===== config.mk =====
export PLATFORM = asap7
export DESIGN_NAME = ibex_dummy_reseed_ctrl
export DESIGN_NICKNAME = d
export VERILOG_FILES = /design/src/rtl/ibex_dummy_reseed_ctrl_pkg.sv /design/src/rtl/ibex_dummy_reseed_cnt.sv /design/src/rtl/ibex_dummy_reseed_ctrl.sv
export SDC_FILE = /design/constraint.sdc
export NUM_CORES = 1
export LEC_CHECK = 0
export ABC_AREA = 1
export BUFFER_PORTS_ARGS = -buffer_cell BUFx2_ASAP7_75t_R
export CAP_MARGIN = 10
export CELL_PAD_IN_SITES_DETAIL_PLACEMENT = 1
export CELL_PAD_IN_SITES_GLOBAL_PLACEMENT = 2
export CORE_ASPECT_RATIO = 1.75
export CORE_UTILIZATION = 38
export CORNER = TC
export CTS_CLUSTER_SIZE = 30
export DETAILED_ROUTE_END_ITERATION = 12
export PLACE_DENSITY = 0.93
export SYNTH_ARGS = -nofsm -noshare
export SYNTH_HDL_FRONTEND = slang
export SYNTH_SLANG_ARGS = --single-unit

===== constraint.sdc =====
# times in ps, capacitances in fF
create_clock -name clk_i -period 570 [get_ports clk_i]
set_input_delay 171 -clock clk_i [delete_from_list [all_inputs] [get_ports clk_i]]
set_output_delay 171 -clock clk_i [all_outputs]
set_load 3 [all_outputs]

===== src/rtl/ibex_dummy_reseed_ctrl_pkg.sv =====
// Shared types for the dummy-instruction reseed controller.
package ibex_dummy_reseed_ctrl_pkg;

  localparam int unsigned DummySeedW = 32;

  typedef enum logic [1:0] {
    RESEED_IDLE  = 2'd0,
    RESEED_REQ   = 2'd1,
    RESEED_APPLY = 2'd2
  } reseed_state_e;

endpackage


===== src/rtl/ibex_dummy_reseed_cnt.sv =====
// Up-counter with synchronous clear that holds once it reaches MaxVal.
// Used both as the reseed interval counter and as the saturating statistics counter.
module ibex_dummy_reseed_cnt #(
  parameter int unsigned      Width  = 8,
  parameter logic [Width-1:0] MaxVal = '1
) (
  input  logic             clk,
  input  logic             rst_n,
  input  logic             inc,
  input  logic             clr,
  output logic [Width-1:0] count
);

  logic [Width-1:0] cnt_r;
  logic [Width-1:0] cnt_d_s;

  // Next count: clear has priority, increment stops at MaxVal.
  always_comb begin
    cnt_d_s = cnt_r;
    if (clr) begin
      cnt_d_s = '0;
    end else if (inc && (cnt_r != MaxVal)) begin
      cnt_d_s = cnt_r + 1'b1;
    end else begin
      cnt_d_s = cnt_r;
    end
  end

  // Count register.
  always_ff @(posedge clk or negedge rst_n) begin
    if (!rst_n) begin
      cnt_r <= '0;
    end else begin
      cnt_r <= cnt_d_s;
    end
  end

  assign count = cnt_r;

endmodule


===== src/rtl/ibex_dummy_reseed_ctrl.sv =====
// Gates the dummy-instruction inserter and periodically reseeds its LFSR from entropy.
// Optional statistics counter enabled by defining IBEX_DUMMY_RESEED_STAT_EN.
module ibex_dummy_reseed_ctrl
  import ibex_dummy_reseed_ctrl_pkg::*;
#(
  parameter int unsigned RESEED_INTERVAL = 256,
  parameter int unsigned STAT_W          = 16
) (
  input  logic                  clk_i,
  input  logic                  rst_ni,
  input  logic                  csr_dummy_en_i,
  input  logic [2:0]            csr_dummy_mask_i,
  input  logic                  csr_seed_wr_i,
  input  logic [DummySeedW-1:0] csr_seed_i,
  input  logic                  debug_mode_i,
  input  logic                  insert_dummy_instr_i,
  input  logic                  id_in_ready_i,
  output logic                  ent_req_o,
  input  logic                  ent_ack_i,
  input  logic [DummySeedW-1:0] ent_data_i,
  output logic                  dummy_instr_en_o,
  output logic [2:0]            dummy_instr_mask_o,
  output logic                  dummy_instr_seed_en_o,
  output logic [DummySeedW-1:0] dummy_instr_seed_o,
  output logic                  reseed_busy_o,
  output logic [STAT_W-1:0]     dummy_stat_o
);

  localparam int unsigned     CntW   = $clog2(RESEED_INTERVAL + 1);
  localparam logic [CntW-1:0] CntMax = CntW'(RESEED_INTERVAL);

  localparam logic [1:0] StIdle  = RESEED_IDLE;
  localparam logic [1:0] StReq   = RESEED_REQ;
  localparam logic [1:0] StApply = RESEED_APPLY;

  logic                  accept_s;
  logic                  cnt_inc_s;
  logic                  cnt_clr_s;
  logic                  cnt_tc_s;
  logic                  auto_load_s;
  logic                  seed_en_d_s;
  logic                  apply_done_r;
  logic [1:0]            state_r;
  logic [1:0]            state_d_s;
  logic [CntW-1:0]       cnt_s;
  logic [DummySeedW-1:0] ent_r;
  logic [DummySeedW-1:0] seed_d_s;

  assign accept_s  = insert_dummy_instr_i & id_in_ready_i;
  assign cnt_inc_s = accept_s & (state_r == StIdle);
  assign cnt_clr_s = seed_en_d_s;
  assign cnt_tc_s  = (cnt_s == CntMax);

  ibex_dummy_reseed_cnt #(
    .Width  (CntW),
    .MaxVal (CntMax)
  ) u_interval_cnt (
    .clk   (clk_i),
    .rst_n (rst_ni),
    .inc   (cnt_inc_s),
    .clr   (cnt_clr_s),
    .count (cnt_s)
  );

  // The automatic strobe is owed on ack, or later if a software write took its slot.
  assign auto_load_s = ((state_r == StReq) & ent_ack_i |
                        (state_r == StApply) & ~apply_done_r) & ~csr_seed_wr_i;
  assign seed_en_d_s = csr_seed_wr_i | auto_load_s;

  // Reseed FSM next-state.
  always_comb begin
    state_d_s = state_r;
    case (state_r)
      StIdle: begin
        if (cnt_tc_s && csr_dummy_en_i) begin
          state_d_s = StReq;
        end else begin
          state_d_s = StIdle;
        end
      end
      StReq: begin
        if (ent_ack_i) begin
          state_d_s = StApply;
        end else begin
          state_d_s = StReq;
        end
      end
      StApply: begin
        if (apply_done_r) begin
          state_d_s = StIdle;
        end else begin
          state_d_s = StApply;
        end
      end
      default: state_d_s = StIdle;
    endcase
  end

  // Seed source: software wins, then fresh entropy on the ack cycle, else the captured word.
  always_comb begin
    seed_d_s = ent_r;
    if (csr_seed_wr_i) begin
      seed_d_s = csr_seed_i;
    end else if (state_r == StReq) begin
      seed_d_s = ent_data_i;
    end else begin
      seed_d_s = ent_r;
    end
  end

  // State and all registered outputs.
  always_ff @(posedge clk_i or negedge rst_ni) begin
    if (!rst_ni) begin
      state_r               <= StIdle;
      apply_done_r          <= 1'b0;
      ent_r                 <= '0;
      ent_req_o             <= 1'b0;
      reseed_busy_o         <= 1'b0;
      dummy_instr_en_o      <= 1'b0;
      dummy_instr_mask_o    <= 3'b000;
      dummy_instr_seed_en_o <= 1'b0;
      dummy_instr_seed_o    <= '0;
    end else begin
      state_r               <= state_d_s;
      apply_done_r          <= auto_load_s;
      ent_req_o             <= (state_d_s == StReq);
      reseed_busy_o         <= (state_d_s != StIdle);
      dummy_instr_en_o      <= csr_dummy_en_i & ~debug_mode_i & ~seed_en_d_s;
      dummy_instr_mask_o    <= csr_dummy_mask_i;
      dummy_instr_seed_en_o <= seed_en_d_s;
      if ((state_r == StReq) && ent_ack_i) begin
        ent_r <= ent_data_i;
      end
      if (seed_en_d_s) begin
        dummy_instr_seed_o <= seed_d_s;
      end
    end
  end

`ifdef IBEX_DUMMY_RESEED_STAT_EN
  ibex_dummy_reseed_cnt #(
    .Width  (STAT_W),
    .MaxVal ({STAT_W{1'b1}})
  ) u_stat_cnt (
    .clk   (clk_i),
    .rst_n (rst_ni),
    .inc   (accept_s),
    .clr   (1'b0),
    .count (dummy_stat_o)
  );
`else
  assign dummy_stat_o = '0;
`endif

endmodule

==> results.json, run 1 <==
{
  "status": "finished, final reports clean",
  "ctsResizeCount": 0,
  "ioPinCount": 130,
  "cts_tree": "done",
  "gr-total-overflow": 0,
  "insertion_delay_ps": 66,
  "r2r_cells": 8,
  "r2r_end": "dummy_instr_seed_o[9]$_DFFE_PN0P_",
  "cts_hold_buffers": 0,
  "start_util_pct": 38.8,
  "cp.arrival_ps": 434,
  "post-route-min-period_ps": 388,
  "slew-limit-headroom_pct": 23.3,
  "ys_ff_latch": 82,
  "yosysSeqAreaShare_pct": 46.4,
  "grtUsageTotal_pct": 7.98,
  "antenna_left": 0,
  "die_w_um": 12.0,
  "finalCritPeriodShare_pct": 68.1,
  "start_kind": "register",
  "clock_power_share_pct": 32.3,
  "crit_type": "reg -> reg",
  "drt-pass1-iter-count": 4,
  "cts-root-buf": "BUFx4",
  "rr_startpoint": "state_r[0]$_DFF_PN0_",
  "htree_levels": 3,
  "fmaxAchievable_ghz": 2.58,
  "grt_pass1_wl_um": 2420,
  "power_frac_comb_pct": 21.0,
  "cts.sink_count": 82,
  "drcViolationCount": 0,
  "post-place-cells": 793,
  "avgSynthCellArea_um2": 0.135,
  "power_switching_uw": 106,
  "drv_slew": 0,
  "power_density_mw_per_mm2": 3930,
  "ys_types": 27,
  "drive_gt1_share_pct": 30.6,
  "hold_class": "reg -> reg",
  "rrSetupSlack_ps": 182,
  "final_nets": 751,
  "sw_frac_of_total_pct": 32.8,
  "drt_iter0_drc": 57,
  "synthCells": 495,
  "finalSetupViolations": 0,
  "synth_top_area_share_pct": 46.4,
  "fp-row-count": 64,
  "finalHoldViolCount": 0,
  "hold_start": "u_interval_cnt.count[1]$_DFFE_PN0P_",
  "critPathCaptureType": "register",
  "antenna_cells": 0,
  "min_path_cells": 1,
  "cts_setup_buffers": 0,
  "syn_to_final_growth_pct": 22.2,
  "ys_warn_count": 1,
  "tns_ps": 0,
  "finClkSkew_ps": 4.15,
  "dieArea_um2": 236,
  "gp_congestion": 0.522,
  "num_vias": 4735,
  "drt-vias-per-instance": 5.86,
  "core_area_um2": 173,
  "ir_drop_mv": 1.32,
  "p_int_uw": 216,
  "worst_pin_slew_ps": 245,
  "seq_power_share_pct": 46.8,
  "maxCapViolations": 0,
  "syn_area_um2": 67.0,
  "wl_um": 1500,
  "critPathMaxFanout": 51,
  "cp.required_ps": 616,
  "die_h_um": 19.6,
  "cts.path.max_buffers": 2,
  "wl_per_cell_um": 1.85,
  "clk_pin_slew_ps": 26,
  "yosys.area.top_type": "DFFASRHQNx1",
  "dpl_cell_area_um2": 80.3,
  "synth_area_leaders": "DFFASRHQNx1 46%, NOR2x1 11%, AO21x1 9.5%, AOI21x1 6.1%, AND2x2 4.6%",
  "fill_cells": 1228,
  "io_buffer_count": 113,
  "place.detailed.hpwl_um": 1110,
  "grt_max_degree": 52,
  "whs_endpoint": "u_interval_cnt.count[1]$_DFFE_PN0P_",
  "design_area_um2": 81.9,
  "cts_buffers": 9,
  "first_global_vias": 5035,
  "rsz0062_at_grt": "no",
  "leakagePower_uw": 0.0622,
  "instances_no_fill": 808
}
synthesized netlist by cell type (all sizes together):
library cell,count
TIELO,1
NOR2,83
BUF,44
INV,52
OR3,3
DFFASRHQN,82
NAND2,32
OAI21,10
NAND3,4
OR2,2
AND2,36
OA21,29
AND4,2
AND3,3
AO21,73
XOR2,1
AOI21,35
TIEHI,1
NOR3,2
layout by cell type (no fill, tap or decap), drive strengths merged:
cell type	count
AND2	36
AND3	3
OR3	3
TIEHI	82
AND4	2
NOR3	2
NOR2	83
XOR2	1
DFFASRHQN	82
OA21	29
INV	56
AO21	73
OAI21	10
OR2	2
AOI21	35
NAND3	4
NAND2	32
TIELO	16
BUF	129
worst max-delay path, stage by stage (launching register included):
cell and delay, ps:
DFFASRHQNx1 70, INVx2 15, AND2x4 23, INVx2 88
BUFx3 67, NOR2x1 16, AO21x1 24, AO21x1 24
AOI21x1 13
worst max path at each step:
stage | cells past startpoint | start | slack (ps) | endpoint
floorplan | 5 | insert_dummy_instr_i | 240 | u_interval_cnt.count[0]$_DFFE_PN0P_
global placement | 6 | csr_seed_wr_i | 170 | dummy_instr_seed_o[18]$_DFFE_PN0P_
detailed placement | 6 | csr_seed_wr_i | 163 | dummy_instr_seed_o[9]$_DFFE_PN0P_
CTS | 8 | state_r[0]$_DFF_PN0_ | 186 | dummy_instr_seed_o[9]$_DFFE_PN0P_
global route | 8 | state_r[0]$_DFF_PN0_ | 165 | dummy_instr_seed_o[9]$_DFFE_PN0P_
finish | 8 | state_r[0]$_DFF_PN0_ | 182 | dummy_instr_seed_o[9]$_DFFE_PN0P_
cell type report:
type                       instances  area [um^2]  share of cell area [%]
clock inverter                     4        0.306                   0.374
timing repair buffer             118         8.79                    10.7
clock buffer                      11         1.30                    1.58
multi-input combinational        315         30.1                    36.7
inverter                          52         2.35                    2.87
sequential                        82         31.1                    37.9
tap                              128         3.73                    4.56
tie                               98         4.29                    5.23
per-stage QoR:
step	power, uW	util, %	hold WS [ps]	setup WS [ps]
after floorplan	199	-	63.0	240
after global placement	222	46.5	67.1	170
after detailed placement	223	46.5	68.2	163
after CTS	325	47.4	67.3	186
after global routing	333	47.4	70.1	165
final	322	47.4	66.2	182
kinds of logic after synthesis:
| kind of cell | share of synthesized area [%] |
|---|---|
| flip-flops | 46.4 |
| AND/OR/NAND/NOR | 22.8 |
| AO/OA/AOI/OAI | 21.8 |
| buffers and inverters | 8.62 |
| XOR/XNOR | 0.239 |
| other | 0.131 |
power groups by stage:
stage	sequential, uW	combinational, uW	clock [uW]
finish	151	67.5	104
global route	151	71.6	111
CTS	151	68.0	107
detailed placement	155	67.9	0
global placement	155	67.1	0
floorplan	154	45.0	0
metal layers:
| layer | GRT usage, % | wire length [um] | share of wire (%) | vias up |
|---|---|---|---|---|
| M1 | - | - | - | 1816 |
| M2 | 14.6 | 495 | 33 | 2612 |
| M3 | 17.7 | 811 | 54 | 225 |
| M4 | 1.98 | 86 | 5.7 | 82 |
| M5 | 4.54 | 103 | 6.9 | 0 |
| M6 | 0 | 0 | 0 | 0 |
| M7 | 0 | 0 | 0 | - |
registers in the layout, summed over array words and instances, names as in the netlist:
register / flops
apply_done_r: 1
dummy_instr_seed_o: 32
state_r: 2
dummy_instr_seed_en_o: 1
u_interval_cnt.count: 9
ent_r: 32
dummy_instr_en_o: 1
reseed_busy_o: 1
dummy_instr_mask_o: 3
No activity file was read; power rests on OpenSTA's default activity.
==> run 2, diff against run 1 <==
- CORE_UTILIZATION: 38 -> 32
- PLACE_DENSITY: 0.93 -> 0.84
- clock period: 570 -> 350 ps (I/O delays scaled with it)
==> run 2 against run 1 <==
Sequential share of layout area is 0.57 points lower. Final cell count is 2.6% higher. Clock-buffer cell count stayed put. Register-to-register slack worse by 170 ps. Fmax is 15% higher. Via count is 2.5% lower. Non-clock buffer count is 9 higher. Sequential power is 62% higher. Clock skew is 0.60 ps higher. Critical path depth is 1 lower.
==> results.json, run 2 (synthesis results as in run 1) <==
{
  "worst_pin_slew_ps": 149,
  "final_cell_mix": "115 x BUFx2, 82 x NOR2x1, 82 x DFFASRHQNx1, 82 x TIEHIx1, 73 x AO21x1",
  "min_path_cells": 1,
  "grt_max_degree": 83,
  "finalHoldViolCount": 0,
  "final_nets": 760,
  "ioPinCount": 130,
  "slew-limit-headroom_pct": 53.3,
  "post-route-min-period_ps": 338,
  "status": "finished, final reports clean",
  "grt_pass1_wl_um": 2400,
  "cp.required_ps": 408,
  "cts.path.max_buffers": 2,
  "wl_um": 1500,
  "critPathMaxFanout": 51,
  "maxCapViolations": 0,
  "drt-vias-per-instance": 5.57,
  "ctsResizeCount": 0,
  "rsz0062_at_grt": "no",
  "num_vias": 4616,
  "cts_tree": "done",
  "setup_slack_ps": 12.5,
  "place.detailed.hpwl_um": 1150,
  "io_buffer_count": 113,
  "cp.arrival_ps": 395,
  "clk_pin_slew_ps": 27,
  "die_h_um": 21.1,
  "cts_buffers": 9,
  "cts.sink_count": 82,
  "start_util_pct": 32.5,
  "grtUsageTotal_pct": 6.84,
  "cts-root-buf": "BUFx4",
  "dpl_cell_area_um2": 81.7,
  "p_total_uw": 513,
  "htree_levels": 3,
  "fmaxAchievable_ghz": 2.96,
  "final_common_cell": "BUFx2",
  "start_kind": "register",
  "first_global_vias": 4902,
  "tns_ps": 0,
  "gr-total-overflow": 0,
  "drt-pass1-iter-count": 3,
  "drt_iter0_drc": 99,
  "dieArea_um2": 274,
  "critPathCaptureType": "register",
  "crit_type": "reg -> reg",
  "die_w_um": 12.9,
  "finalCritPeriodShare_pct": 96.4,
  "finalSetupViolations": 0,
  "hold_class": "in -> reg",
  "wl_per_cell_um": 1.81,
  "ir_drop_mv": 2.05,
  "drive_gt1_share_pct": 31.5,
  "antenna_left": 0,
  "finClkSkew_ps": 4.75,
  "power_density_mw_per_mm2": 6170,
  "drv_slew": 0,
  "cts_setup_buffers": 0,
  "leakagePower_uw": 0.0640,
  "pre_cts_ws_ps": 15.1,
  "drcViolationCount": 0,
  "r2r_cells": 7,
  "fp-row-count": 70,
  "gp_congestion": 0.527,
  "design_area_um2": 83.1,
  "cts_hold_buffers": 0,
  "antenna_cells": 0,
  "syn_to_final_growth_pct": 24.1,
  "core_area_um2": 206,
  "insertion_delay_ps": 65
}
-- run 2: where the power goes --
group / internal (uW) / leakage (uW) / total [uW] / switching [uW]
Combinational: 43.0 / 0.0467 / 112 / 69.3
Sequential: 238 / 0.0157 / 245 / 6.44
Clock: 57.6 / 0.00162 / 155 / 97.8
-- run 2: final timing paths --
| check | startpoint | slack, ps | endpoint |
|---|---|---|---|
| setup reg to reg | state_r[0]$_DFF_PN0_ | 12 | ent_r[3]$_DFFE_PN0P_ |
| hold reg to reg | u_interval_cnt.count[1]$_DFFE_PN0P_ | 68 | u_interval_cnt.count[1]$_DFFE_PN0P_ |
| max in group asynchronous | rst_ni | 238 | dummy_instr_seed_o[5]$_DFFE_PN0P_ |
| setup / recovery | state_r[0]$_DFF_PN0_ | 12 | ent_r[3]$_DFFE_PN0P_ |
| hold / removal | csr_dummy_mask_i[0] | 37 | dummy_instr_mask_o[0]$_DFF_PN0_ |
| min in group asynchronous | rst_ni | 65 | ent_r[17]$_DFFE_PN0P_ |
-- run 2: area by class of cell --
type / instances / area [um^2]
Clock inverter: 4 / 0.350
Fill cell: 1329 / 123
Multi-Input combinational cell: 315 / 30.1
Tie cell: 98 / 4.29
Inverter: 52 / 2.35
Sequential cell: 82 / 31.1
Timing Repair Buffer: 127 / 9.87
Tap cell: 140 / 4.08
Clock buffer: 11 / 1.06
-- run 2: per-stage QoR --
step                util, %  std cells  hold slack, ps
detailed placement     39.6        814            68.4
global placement       39.6        814            65.7
CTS                    40.3        829            33.5
floorplan                 -        591            63.0
finish                 40.3        829            36.9
global route           40.3        829            31.2
-- run 2: worst max-delay path, stage by stage, from the launching register on --
cell and delay, ps:
DFFASRHQNx1 72, INVx2 17, AND2x4 24, NAND2x2 12, BUFx6f 31, INVx1 90
NOR2x1 25, AO21x1 27
-- run 2: per-layer routing --
| layer | vias up | share of wire [%] | GRT usage [%] | wire (um) |
|---|---|---|---|---|
| M2 | 2490 | 33 | 12.7 | 500 |
| M4 | 78 | 6.4 | 1.72 | 96 |
| M5 | 0 | 4.4 | 2.80 | 66 |
| M3 | 214 | 56 | 15.7 | 835 |
| M7 | - | 0 | 0 | 0 |
| M6 | 0 | 0 | 0 | 0 |
| M1 | 1834 | - | - | - |
==> run 3, diff against run 2 <==
- ABC_AREA: 1 -> not set
- CORE_UTILIZATION: 32 -> 33
==> run 3 against run 2 <==
Sequential share of layout area down 1.7 points. Sequential power up 6%. Global-route usage up 0.70 points. Combinational power up 54%.
==> results.json, run 3 <==
{
  "die_h_um": 21.5,
  "post-route-min-period_ps": 331,
  "leakagePower_uw": 0.0588,
  "cts.sink_count": 82,
  "yosysSeqAreaShare_pct": 43.3,
  "finalCritPeriodShare_pct": 94.5,
  "syn_area_um2": 71.9,
  "gp_congestion": 0.522,
  "wl_m4_um": 101,
  "num_vias": 5094,
  "die_w_um": 13.2,
  "maxCapViolations": 0,
  "status": "finished, final reports clean",
  "io_buffer_count": 113,
  "gr-total-overflow": 0,
  "syn_to_final_growth_pct": 21.4,
  "cts_setup_buffers": 0,
  "r2r_cells": 4,
  "drt-vias-per-instance": 6.23,
  "cts.path.max_buffers": 2,
  "ir_drop_mv": 2.50,
  "synthCells": 495,
  "start_util_pct": 33.2,
  "antenna_left": 0,
  "clk_pin_slew_ps": 24,
  "tns_ps": 0,
  "dieArea_um2": 283,
  "cp.arrival_ps": 226,
  "fmaxAchievable_ghz": 3.02,
  "first_global_vias": 5333,
  "grt_max_degree": 63,
  "critPathMaxFanout": 8,
  "hold_ws_ps": 38.6,
  "final_nets": 744,
  "fp-row-count": 72,
  "critPathCaptureType": "output pin",
  "synth_area_leaders": "DFFASRHQNx1 43%, OA31x2 9.7%, AOI21x1 5.4%, OA21x2 5.1%, AND4x1 4.7%",
  "insertion_delay_ps": 66,
  "yosys.area.top_type": "DFFASRHQNx1",
  "rsz0062_at_grt": "no",
  "cp.required_ps": 245,
  "finalSetupViolations": 0,
  "wl_per_cell_um": 2.07,
  "dr_wl_m3_um": 922,
  "antenna_cells": 0,
  "ioPinCount": 130,
  "start_kind": "register",
  "grt_pass1_wl_um": 2700,
  "drt_iter0_drc": 72,
  "ys_ff_latch": 82,
  "synth_top_area_share_pct": 43.3,
  "avgSynthCellArea_um2": 0.145,
  "ctsResizeCount": 0,
  "cts_tree": "done",
  "yosysMostFrequentCell": "DFFASRHQNx1",
  "htree_levels": 3,
  "hold_class": "in -> reg",
  "ys_warn_count": 1,
  "ys.flop_type": "DFFASRHQNx1",
  "drcViolationCount": 0,
  "ys_types": 31,
  "drv_slew": 0,
  "finClkSkew_ps": 4.05,
  "cts_hold_buffers": 0,
  "drt-pass1-iter-count": 2,
  "drive_gt1_share_pct": 42.6,
  "wl_m2_um": 589,
  "crit_type": "reg -> out",
  "cts-root-buf": "BUFx4",
  "synth-async-reset-ratio_pct": 100,
  "min_path_cells": 1,
  "worst_pin_slew_ps": 123,
  "power_density_mw_per_mm2": 7190,
  "grtUsageTotal_pct": 7.54,
  "finalHoldViolCount": 0,
  "cts_buffers": 9,
  "core_area_um2": 216,
  "synthTopCellsByCount": "82 x DFFASRHQNx1, 50 x INVx1, 45 x BUFx2",
  "place.detailed.hpwl_um": 1240,
  "slew-limit-headroom_pct": 61.4,
  "final_cell_mix": "115 x BUFx2, 82 x DFFASRHQNx1, 82 x TIEHIx1, 49 x INVx1, 38 x AND3x1",
  "wl_um": 1690,
  "final_common_cell": "BUFx2"
}
==> run 3: cell types whose count changed after synthesis, sizes merged, moves of 14 or more <==
| cell | change |
|---|---|
| NOR2 | -80 |
| AO21 | -41 |
| AND3 | +35 |
| AND4 | +32 |
| OA31 | +32 |
| OR2 | +32 |
| AND2 | -29 |
| BUF | +14 |
==> run 3: cell type report <==
cell class	count	area (um^2)
Multi-Input combinational cell	301	33.5
Tap cell	144	4.20
Fill cell	1371	129
Timing Repair Buffer	125	9.75
Inverter	52	2.36
Sequential cell	82	31.1
Tie cell	98	4.29
Clock buffer	16	2.00
==> run 3: layer usage <==
metal	vias to the layer above	track usage [%]	share of wire (%)
M2	2851	14.0	35
M4	85	2.38	6.0
M3	235	17.1	54
M5	0	3.07	4.7
M1	1923	-	-
M6	0	0	0
M7	-	0	0
==> run 3: stage by stage <==
stage | setup slack, ps | area [um^2] | util, % | cells | power, uW
3_5_place_dp | 55.8 | 85.2 | 39.4 | 802 | 438
2_1_floorplan | 68.7 | 76.1 | - | 591 | 392
3_3_place_gp | 58.7 | 85.2 | 39.4 | 802 | 436
5_1_grt | 7.01 | 87.2 | 40.3 | 818 | 653
4_1_cts | 14.8 | 87.2 | 40.3 | 818 | 634
6_report | 19.1 | 87.2 | 40.3 | 818 | 627
==> run 3: cell families (layout without fill, tap and decap cells) <==
logic type,count (synthesis),count (layout),share of synthesized area (%)
AO/OA/AOI/OAI,137,137,25.4
buffers and inverters,110,193,9.94
AND/OR/NAND/NOR,161,161,20.6
XOR/XNOR,3,3,0.670
flip-flops,82,82,43.3
other,2,98,0.122
==> run 3: worst paths after layout <==
path	from	end	slack (ps)
hold reg to reg	u_interval_cnt.count[1]$_DFFE_PN0P_	u_interval_cnt.count[1]$_DFFE_PN0P_	70
setup reg to reg	state_r[1]$_DFF_PN0_	dummy_instr_seed_o[31]$_DFFE_PN0P_	65
max in group asynchronous	rst_ni	ent_r[11]$_DFFE_PN0P_	210
min in group asynchronous	rst_ni	ent_r[30]$_DFFE_PN0P_	47
setup / recovery	state_r[0]$_DFF_PN0_	ent_req_o	19
hold / removal	csr_dummy_mask_i[2]	dummy_instr_mask_o[2]$_DFF_PN0_	39
==> run 3: critical path, stage by stage, from the launching register on <==
cell and delay [ps]:
DFFASRHQNx1 85, INVx2 37, BUFx2 35
==> run 3: where the power goes <==
| part | total (uW) | leakage (uW) | switching [uW] | internal [uW] |
|---|---|---|---|---|
| registers | 259 | 0.0147 | 11.4 | 247 |
| logic | 172 | 0.0416 | 93.9 | 78.0 |
| clock network | 197 | 0.00254 | 92.9 | 104 |
